**src/rtl/matrix_mac_engine_if.sv**
```systemverilog
// Bundled control, operand-read and result-write signals of matrix_mac_engine.
// The engine connects through the slave modport; the requester and RAMs use the master side.
interface matrix_mac_engine_if #(
    parameter int DATA_W  = 16,
    parameter int C_W     = 32,
    parameter int MAX_DIM = 16
);
    localparam int IDX_W = $clog2(MAX_DIM);

    logic                      start;
    logic                      transpose_b;
    logic        [IDX_W:0]     dim_m;
    logic        [IDX_W:0]     dim_k;
    logic        [IDX_W:0]     dim_n;
    logic                      rd_en;
    logic        [2*IDX_W-1:0] a_addr;
    logic        [2*IDX_W-1:0] b_addr;
    logic signed [DATA_W-1:0]  a_rdata;
    logic signed [DATA_W-1:0]  b_rdata;
    logic                      c_we;
    logic        [2*IDX_W-1:0] c_addr;
    logic signed [C_W-1:0]     c_wdata;
    logic                      busy;
    logic                      done;
    logic                      err;

    modport slave (
        input  start, transpose_b, dim_m, dim_k, dim_n, a_rdata, b_rdata,
        output rd_en, a_addr, b_addr, c_we, c_addr, c_wdata, busy, done, err
    );

    modport master (
        output start, transpose_b, dim_m, dim_k, dim_n, a_rdata, b_rdata,
        input  rd_en, a_addr, b_addr, c_we, c_addr, c_wdata, busy, done, err
    );
endinterface

```
**src/rtl/matrix_mac_engine.sv**
```systemverilog
// Matrix multiply-accumulate engine: C = A x B (or A x B^T) over synchronous operand RAM ports.
// Define MATMUL_SATURATE_EN to clamp results to the C_W range instead of truncating them.
module matrix_mac_engine #(
    parameter int DATA_W  = 16,
    parameter int ACC_W   = 40,
    parameter int C_W     = 32,
    parameter int MAX_DIM = 16
) (
    input  logic                  clk,
    input  logic                  reset_n,
    matrix_mac_engine_if.slave    bus
);
    localparam int IDX_W = $clog2(MAX_DIM);
    localparam logic [IDX_W:0]   DIM_MAX = (IDX_W+1)'(MAX_DIM);
    localparam logic [IDX_W:0]   DIM_ONE = (IDX_W+1)'(1);
    localparam logic [IDX_W-1:0] IDX_ONE = IDX_W'(1);

    typedef enum logic [2:0] {
        S_IDLE,
        S_CHECK,
        S_RUN,
        S_DRAIN,
        S_WRITE,
        S_FIN
    } state_t;

    state_t r_state;
    state_t w_next;

    logic        [IDX_W:0]    r_dim_m;
    logic        [IDX_W:0]    r_dim_k;
    logic        [IDX_W:0]    r_dim_n;
    logic                     r_trans;
    logic                     r_err;
    logic        [IDX_W-1:0]  r_i;
    logic        [IDX_W-1:0]  r_j;
    logic        [IDX_W-1:0]  r_k;
    logic                     r_vld_p1;
    logic                     r_first_p1;
    logic signed [ACC_W-1:0]  r_acc;

    logic                     w_dims_bad;
    logic                     w_last_k;
    logic                     w_last_j;
    logic                     w_last_i;
    logic signed [2*DATA_W-1:0] w_a_ext_p1;
    logic signed [2*DATA_W-1:0] w_b_ext_p1;
    logic signed [2*DATA_W-1:0] w_prod_p1;
    logic signed [ACC_W-1:0]    w_prod_ext_p1;

`ifdef MATMUL_SATURATE_EN
    localparam logic signed [ACC_W-1:0] C_MAX = {{(ACC_W-C_W+1){1'b0}}, {(C_W-1){1'b1}}};
    localparam logic signed [ACC_W-1:0] C_MIN = {{(ACC_W-C_W+1){1'b1}}, {(C_W-1){1'b0}}};
`endif

    // Narrow the accumulator to the result width written to the C RAM.
    function automatic logic signed [C_W-1:0] conv(input logic signed [ACC_W-1:0] acc);
`ifdef MATMUL_SATURATE_EN
        if (acc > C_MAX) begin
            conv = C_MAX[C_W-1:0];
        end else if (acc < C_MIN) begin
            conv = C_MIN[C_W-1:0];
        end else begin
            conv = acc[C_W-1:0];
        end
`else
        conv = acc[C_W-1:0];
`endif
    endfunction

    assign w_dims_bad = (r_dim_m == '0) || (r_dim_m > DIM_MAX) ||
                        (r_dim_k == '0) || (r_dim_k > DIM_MAX) ||
                        (r_dim_n == '0) || (r_dim_n > DIM_MAX);

    assign w_last_k = ({1'b0, r_k} == (r_dim_k - DIM_ONE));
    assign w_last_j = ({1'b0, r_j} == (r_dim_n - DIM_ONE));
    assign w_last_i = ({1'b0, r_i} == (r_dim_m - DIM_ONE));

    always_ff @(posedge clk or negedge reset_n) begin
        if (!reset_n) begin
            r_state <= S_IDLE;
        end else begin
            r_state <= w_next;
        end
    end

    always_comb begin
        w_next = r_state;
        case (r_state)
            S_IDLE:  if (bus.start) w_next = S_CHECK;
            S_CHECK: w_next = w_dims_bad ? S_FIN : S_RUN;
            S_RUN:   if (w_last_k) w_next = S_DRAIN;
            S_DRAIN: w_next = S_WRITE;
            S_WRITE: w_next = (w_last_i && w_last_j) ? S_FIN : S_RUN;
            S_FIN:   w_next = S_IDLE;
            default: w_next = S_IDLE;
        endcase
    end

    // Operation registers and the i/j/k walk; k rewinds itself after the last inner read.
    always_ff @(posedge clk or negedge reset_n) begin
        if (!reset_n) begin
            r_dim_m <= '0;
            r_dim_k <= '0;
            r_dim_n <= '0;
            r_trans <= 1'b0;
            r_err   <= 1'b0;
            r_i     <= '0;
            r_j     <= '0;
            r_k     <= '0;
        end else begin
            case (r_state)
                S_IDLE: begin
                    if (bus.start) begin
                        r_dim_m <= bus.dim_m;
                        r_dim_k <= bus.dim_k;
                        r_dim_n <= bus.dim_n;
                        r_trans <= bus.transpose_b;
                        r_err   <= 1'b0;
                    end
                end
                S_CHECK: begin
                    if (w_dims_bad) begin
                        r_err <= 1'b1;
                    end else begin
                        r_i <= '0;
                        r_j <= '0;
                        r_k <= '0;
                    end
                end
                S_RUN: begin
                    r_k <= w_last_k ? '0 : r_k + IDX_ONE;
                end
                S_WRITE: begin
                    if (w_last_j) begin
                        r_j <= '0;
                        r_i <= r_i + IDX_ONE;
                    end else begin
                        r_j <= r_j + IDX_ONE;
                    end
                end
                default: ;
            endcase
        end
    end

    // p0 -> p1: read data returns one cycle after the RUN strobe
    assign w_a_ext_p1    = {{DATA_W{bus.a_rdata[DATA_W-1]}}, bus.a_rdata};
    assign w_b_ext_p1    = {{DATA_W{bus.b_rdata[DATA_W-1]}}, bus.b_rdata};
    assign w_prod_p1     = w_a_ext_p1 * w_b_ext_p1;
    assign w_prod_ext_p1 = {{(ACC_W-2*DATA_W){w_prod_p1[2*DATA_W-1]}}, w_prod_p1};

    always_ff @(posedge clk or negedge reset_n) begin
        if (!reset_n) begin
            r_vld_p1   <= 1'b0;
            r_first_p1 <= 1'b0;
            r_acc      <= '0;
        end else begin
            r_vld_p1   <= (r_state == S_RUN);
            r_first_p1 <= (r_k == '0);
            if (r_vld_p1) begin
                r_acc <= r_first_p1 ? w_prod_ext_p1 : r_acc + w_prod_ext_p1;
            end
        end
    end

    assign bus.rd_en   = (r_state == S_RUN);
    assign bus.a_addr  = {r_i, r_k};
    assign bus.b_addr  = r_trans ? {r_j, r_k} : {r_k, r_j};
    assign bus.c_we    = (r_state == S_WRITE);
    assign bus.c_addr  = {r_i, r_j};
    assign bus.c_wdata = conv(r_acc);
    assign bus.busy    = (r_state == S_CHECK) || (r_state == S_RUN) ||
                         (r_state == S_DRAIN) || (r_state == S_WRITE);
    assign bus.done    = (r_state == S_FIN);
    assign bus.err     = r_err;

endmodule

```
**src/flat_wrapper.sv**
```systemverilog
// flat-port wrapper written by rule: the top's interface ports become plain ports
module matrix_mac_engine_flat 
#(
    parameter int DATA_W  = 16,
    parameter int ACC_W   = 40,
    parameter int C_W     = 32,
    parameter int MAX_DIM = 16
)
  (clk, reset_n, bus_start, bus_transpose_b, bus_dim_m, bus_dim_k, bus_dim_n, bus_a_rdata, bus_b_rdata, bus_rd_en, bus_a_addr, bus_b_addr, bus_c_we, bus_c_addr, bus_c_wdata, bus_busy, bus_done, bus_err);
  matrix_mac_engine_if #(.DATA_W(DATA_W), .C_W(C_W), .MAX_DIM(MAX_DIM)) bus_i ();
  input  logic clk;
  input  logic reset_n;
  input wire logic [$bits(bus_i.start)-1:0] bus_start;
  input wire logic [$bits(bus_i.transpose_b)-1:0] bus_transpose_b;
  input wire logic [$bits(bus_i.dim_m)-1:0] bus_dim_m;
  input wire logic [$bits(bus_i.dim_k)-1:0] bus_dim_k;
  input wire logic [$bits(bus_i.dim_n)-1:0] bus_dim_n;
  input wire logic [$bits(bus_i.a_rdata)-1:0] bus_a_rdata;
  input wire logic [$bits(bus_i.b_rdata)-1:0] bus_b_rdata;
  output wire logic [$bits(bus_i.rd_en)-1:0] bus_rd_en;
  output wire logic [$bits(bus_i.a_addr)-1:0] bus_a_addr;
  output wire logic [$bits(bus_i.b_addr)-1:0] bus_b_addr;
  output wire logic [$bits(bus_i.c_we)-1:0] bus_c_we;
  output wire logic [$bits(bus_i.c_addr)-1:0] bus_c_addr;
  output wire logic [$bits(bus_i.c_wdata)-1:0] bus_c_wdata;
  output wire logic [$bits(bus_i.busy)-1:0] bus_busy;
  output wire logic [$bits(bus_i.done)-1:0] bus_done;
  output wire logic [$bits(bus_i.err)-1:0] bus_err;
  assign bus_i.start = bus_start;
  assign bus_i.transpose_b = bus_transpose_b;
  assign bus_i.dim_m = bus_dim_m;
  assign bus_i.dim_k = bus_dim_k;
  assign bus_i.dim_n = bus_dim_n;
  assign bus_i.a_rdata = bus_a_rdata;
  assign bus_i.b_rdata = bus_b_rdata;
  assign bus_rd_en = bus_i.rd_en;
  assign bus_a_addr = bus_i.a_addr;
  assign bus_b_addr = bus_i.b_addr;
  assign bus_c_we = bus_i.c_we;
  assign bus_c_addr = bus_i.c_addr;
  assign bus_c_wdata = bus_i.c_wdata;
  assign bus_busy = bus_i.busy;
  assign bus_done = bus_i.done;
  assign bus_err = bus_i.err;
  matrix_mac_engine #(.DATA_W(DATA_W), .ACC_W(ACC_W), .C_W(C_W), .MAX_DIM(MAX_DIM)) u_core (.clk(clk), .reset_n(reset_n), .bus(bus_i));
endmodule
```
**config.mk**
```make
export PLATFORM = asap7
export DESIGN_NAME = matrix_mac_engine_flat
export DESIGN_NICKNAME = d
export VERILOG_FILES = /design/src/rtl/matrix_mac_engine_if.sv /design/src/rtl/matrix_mac_engine.sv /design/src/flat_wrapper.sv
export SDC_FILE = /design/constraint.sdc
export NUM_CORES = 1
export LEC_CHECK = 0
export BUFFER_PORTS_ARGS = -buffer_cell BUFx2_ASAP7_75t_R
export CORE_MARGIN = 0.75
export CORE_UTILIZATION = 40
export CORNER = BC
export DETAILED_ROUTE_END_ITERATION = 7
export GPL_TIMING_DRIVEN = 0
export PLACE_DENSITY = 0.69
export SLEW_MARGIN = 20
export SYNTH_ARGS = -nofsm -noshare
export SYNTH_HDL_FRONTEND = slang
export SYNTH_SLANG_ARGS = --single-unit
```
**constraint.sdc**
```tcl
# times in ps, capacitances in fF
create_clock -name clk -period 1320 [get_ports clk]
set_input_delay 264 -clock clk [delete_from_list [all_inputs] [get_ports clk]]
set_output_delay 264 -clock clk [all_outputs]
set_load 2 [all_outputs]
```
### Yosys cells after proc, flatten, opt, wreduce, memory -nomap -nowiden

Index checks and enable logic that the tools add are counted.

* reduce and logical (&&, ||, !) cells: 23
* add/subtract/negate cells: 7
* magnitude comparators: 3
* multipliers: 1
* multiplexer cells: 17
* equal/unequal tests: 13

Operators by type and width (count)
* $add A40 B32 Y40: 1
* $mux W40: 1
* $mul A16 B16 Y32: 1
* $pmux W4 S2: 3
* $mux W4: 4
* $eq A4 B5 Y1: 3
* $gt A5 B5 Y1 const B: 3
* $logic_not A5 Y1: 3
* $pmux W3 S5: 1
* $sub A5 B1 Y5 const B: 3
* $add A4 B1 Y4 const B: 3
* $mux W3: 4
* $logic_or A1 B1 Y1: 8
* $mux W8: 1
* $reduce_and A2 Y1: 4
* $eq A3 B2 Y1 const B: 2
* $eq A3 B3 Y1 const B: 2
* $ne A2 B1 Y1 const B: 3
* $reduce_and A3 Y1: 2
* $reduce_bool A2 Y1: 3
* $logic_not A4 Y1: 1
* $ne A2 B2 Y1 const B: 2
* $eq A3 B1 Y1 const B: 1
* $logic_not A3 Y1: 1
* other kinds (3): 4

* bits in registers: 74
* input port bits: 51
* logic and storage cells: 76
* output and inout port bits: 61

### Logic depth before layout (Yosys ltp)

* word-level depth: 8
* gate-level depth with buffers: 34
* mapped depth without buffers: 30

### Worst setup path before layout

No wires, ideal clock.

* path kind: input-to-reg
* from: in bus_a_rdata[2]
* to: reg u_core.r_acc[31]
* setup time: 5.9 ps
* arrival time: 1069.4 ps
* data required time: 1314.1 ps
* cell stages on the path: 33
* setup slack: 244.7 ps
* cells stage by stage: BUFx2 BUFx2 AND2x2 FAx1 INVx1 XNOR2x2 XNOR2x2 FAx1 INVx1 FAx1 INVx1 FAx1 BUFx2 AND3x1 OA211x2 OR4x1 AO21x1 AND3x1 XOR2x2 BUFx3 OA21x2 AO22x2 AO211x2 OR4x1 AND4x2 OR5x1 AND3x2 OA211x2 BUFx6f OA211x2 OR5x1 AND4x1 OA211x2

* longest elaborated chain between the ends: 3

Ends and longest elaborated chain
* from (decl): line flat_wrapper.sv:18 `input wire logic [$bits(bus_i.a_rdata)-1:0] bus_a_rdata;`
* $mul A16 B16 Y32 *: line matrix_mac_engine.sv:150 `assign w_prod_p1 = w_a_ext_p1 * w_b_ext_p1;`
* $add A40 B32 Y40: line matrix_mac_engine.sv:162 `r_acc <= r_first_p1 ? w_prod_ext_p1 : r_acc + w_prod_ext_p1;`
* $mux W40 *: line matrix_mac_engine.sv:162
* to (signal assigned): line matrix_mac_engine.sv:162
* to (decl): line matrix_mac_engine.sv:40 `logic signed [ACC_W-1:0] r_acc;`

Every way passes the cells marked *; elsewhere a longest branch is shown, timed or not.
A chain may end at the register's enable or synchronous reset.

### Worst setup path in the final report

* from: in bus_a_rdata[2]
* to: reg u_core.r_acc[30]

The elaborated chain is that of the path after synthesis.

==> flow_summary.ini <==
[run_status]
status = finished, final reports clean

[logic_synthesis]
ys_seq_elements = 66
ys_seq_area_share_pct = 10.4
syn_inst = 2140
synthXorXnorAreaFrac_pct = 13.0
synthesis.area_um2 = 239
synth_comb_area_leader = simple AND/OR/NAND/NOR gates
synth-compound-area-share_pct = 15.2
synth_simple_gate_area_share_pct = 26.3
yosys-top-cells-count = INVx1 (460), AND2x2 (252), FAx1 (230)
synth.most_common_cell = INVx1
synth_top_cell_area_share_pct = 19.6
ys_warn_count = 1
async_flop_share_pct = 100
synthFlopType = DFFASRHQNx1
synth_fa_ha_area_share_pct = 23.0
synth_cell_types = 46
synthTopCellsByArea = FAx1 (20%), DFFASRHQNx1 (10%), AND2x2 (9.2%)
synth.avg_cell_area_um2 = 0.112
synth_top_cell_by_area = FAx1

[sta]
final-setup-viol-count = 0
report.final.slew_viol_count = 0
finalHoldViolations = 0
maxSlewHeadroom_pct = 58.3
clock_skew_ps = 2.91
period_share_pct = 87.5
fin_crit_ps = 1155
final.setup.tns_ps = 0
rsz0062_at_grt = no
worst_pin_slew_ps = 133
max_freq_ghz = 0.866

[critical_path]
slowest_delay_ps = 79
crit_top_cell = FAx1
cp.required_ps = 1348
cp-start-kind = input port
cpMaxStageDelayCell = FAx1
arrival_ps = 1183
worstSetupPathType = in -> reg
end_kind = register
worstPathMaxFanout = 10

[grt]
grt_busiest_layer = M2
grt_util_m3_pct = 20.2
grt_pass1_vias = 16715
m2_usage_pct = 22.8
grt_overflow = 0
grt_max_degree = 67
m4_usage_pct = 2.09
grt_use_total_pct = 9.60
grt_pass1_wl_um = 8450

[die]
fp-row-count = 90
ios = 112
die_x_um = 26.0
dieHeight_um = 26.0
initial_utilization_pct = 40.4
fp.dieArea_um2 = 674
coreArea_um2 = 593

[placement]
place_hpwl_um = 4460
portBuffers = 94
gp_congestion = 0.628

[final_layout]
multi_input_area_um2 = 186
seq_area_um2 = 25.0
syn_to_final_growth_pct = 7.56
post_route_cells_drive_above_1_share_pct = 39.2
nFillCells = 2970
antennaDiodeCount = 0
final_nets = 2593

[drt]
drtAntennaViolNets = 0
viasPerCell = 7.10
m3_length_um = 2670
first_pass_iters = 4
wl_m2_um = 1890
wl_per_cell_um = 2.10
drc_errors = 0
first_iter_violations = 400
vias = 17741
drt_wl_total_um = 5250
routed-wl-m4_um = 603

[clocking]
cts.clk_slew.worst_paths_ps = 12
clock_path_buffers = 2
cts_buffers = 9
cts_resized = 0
ctsHtreeMaxLevel = 3
cts_tree = built
cts-root-buf = BUFx8
ctsHoldBuffers = 0
cts.sink_count = 66
clock_latency_ps = 43
post-cts-setup-buffers = 0

[worst_hold_path]
timing.hold.worst.class = reg -> reg

[flow_run]
max-cap-violations = 0
stage by stage:
| stage | hold slack (ps) | instance area [um2] | cells | setup WS (ps) | utilization (%) |
|---|---|---|---|---|---|
| after global placement | 38.1 | 254 | 2479 | 148 | 42.9 |
| after detailed placement | 39.4 | 254 | 2479 | 136 | 42.9 |
| after global routing | 40.5 | 258 | 2497 | 143 | 43.4 |
| final | 39.9 | 258 | 2497 | 165 | 43.4 |
| after CTS | 39.6 | 257 | 2495 | 180 | 43.3 |
| after floorplan | 36.9 | 242 | 2205 | 245 | - |
cells by family (layout without fill, tap and decap cells):
| group | Yosys count | in the layout |
|---|---|---|
| and+or+nand+nor | 696 | 696 |
| buffers and inverters | 575 | 687 |
| AOI/OAI and AO/OA | 316 | 316 |
| adders and majority gates | 292 | 292 |
| xor gates and xnor gates | 194 | 194 |
| DFF | 66 | 66 |
| other | 1 | 66 |
worst paths after layout:
| kind | start | to | slack, ps | depth (start not counted) |
|---|---|---|---|---|
| setup / recovery | bus_a_rdata[2] | u_core.r_acc[30] | 165 | 29 |
| hold / removal | u_core.r_acc[6] | u_core.r_acc[6] | 40 | 1 |
| setup reg to reg | u_core.r_acc[0] | u_core.r_acc[30] | 729 | 22 |
| max in group asynchronous | reset_n | u_core.r_acc[3] | 1014 | 3 |
| min in group asynchronous | reset_n | u_core.r_dim_k[3] | 230 | 1 |
| hold reg to reg | u_core.r_acc[6] | u_core.r_acc[6] | 40 | 1 |
layout make-up:
class	count	share of cell area (%)
multi-input combinational	1498	72.1
sequential	66	9.71
inverter	460	7.81
buffer	115	3.34
timing repair buffer	96	2.91
tap	180	2.04
tie	66	1.12
clock buffer	13	0.889
clock inverter	3	0.0906
state kept, by name, summed over array words and instances, names as in the netlist:
name               count
u_core.r_dim_n         5
u_core.r_dim_k         5
u_core.r_dim_m         5
u_core.r_state         3
u_core.bus.err         1
u_core.r_acc          32
u_core.r_k             4
u_core.r_i             4
u_core.r_first_p1      1
u_core.r_vld_p1        1
u_core.r_trans         1
u_core.r_j             4
layout by cell type (no fill, tap or decap), types with 27 or more instances in the layout:
master and instances:
AND4x1 27, AND3x1 69, XOR2x2 75, OR3x1 63, XNOR2x2 117, NOR2x1 84
NAND2x1 103, MAJx2 62, OA21x2 62, AND2x2 252, OR2x2 53, OAI21x1 27
FAx1 230, BUFx2 203, TIEHIx1 66, INVx1 460, AO21x1 101, DFFASRHQNx1 66
worst max-delay path: cells and delay by family:
family                   cells  cell delay [ps]
AO/OA/AOI/OAI               11              250
adder cells (fa/ha/maj)      5              314
AND/OR/NAND/NOR              5              135
XOR/XNOR                     2               58
buffers and inverters        6              151
layer usage:
layer  vias to the layer above  part of all wire, %
M7                           -                    0
M6                           0                0.038
M5                           2                  1.6
M4                          99                   11
M3                        1151                   51
M2                       10058                   36
M1                        6431                    -
Power is left out: the tool's default activity adds up to more than one toggle a clock period on the data nets, which glitch-free logic cannot reach.
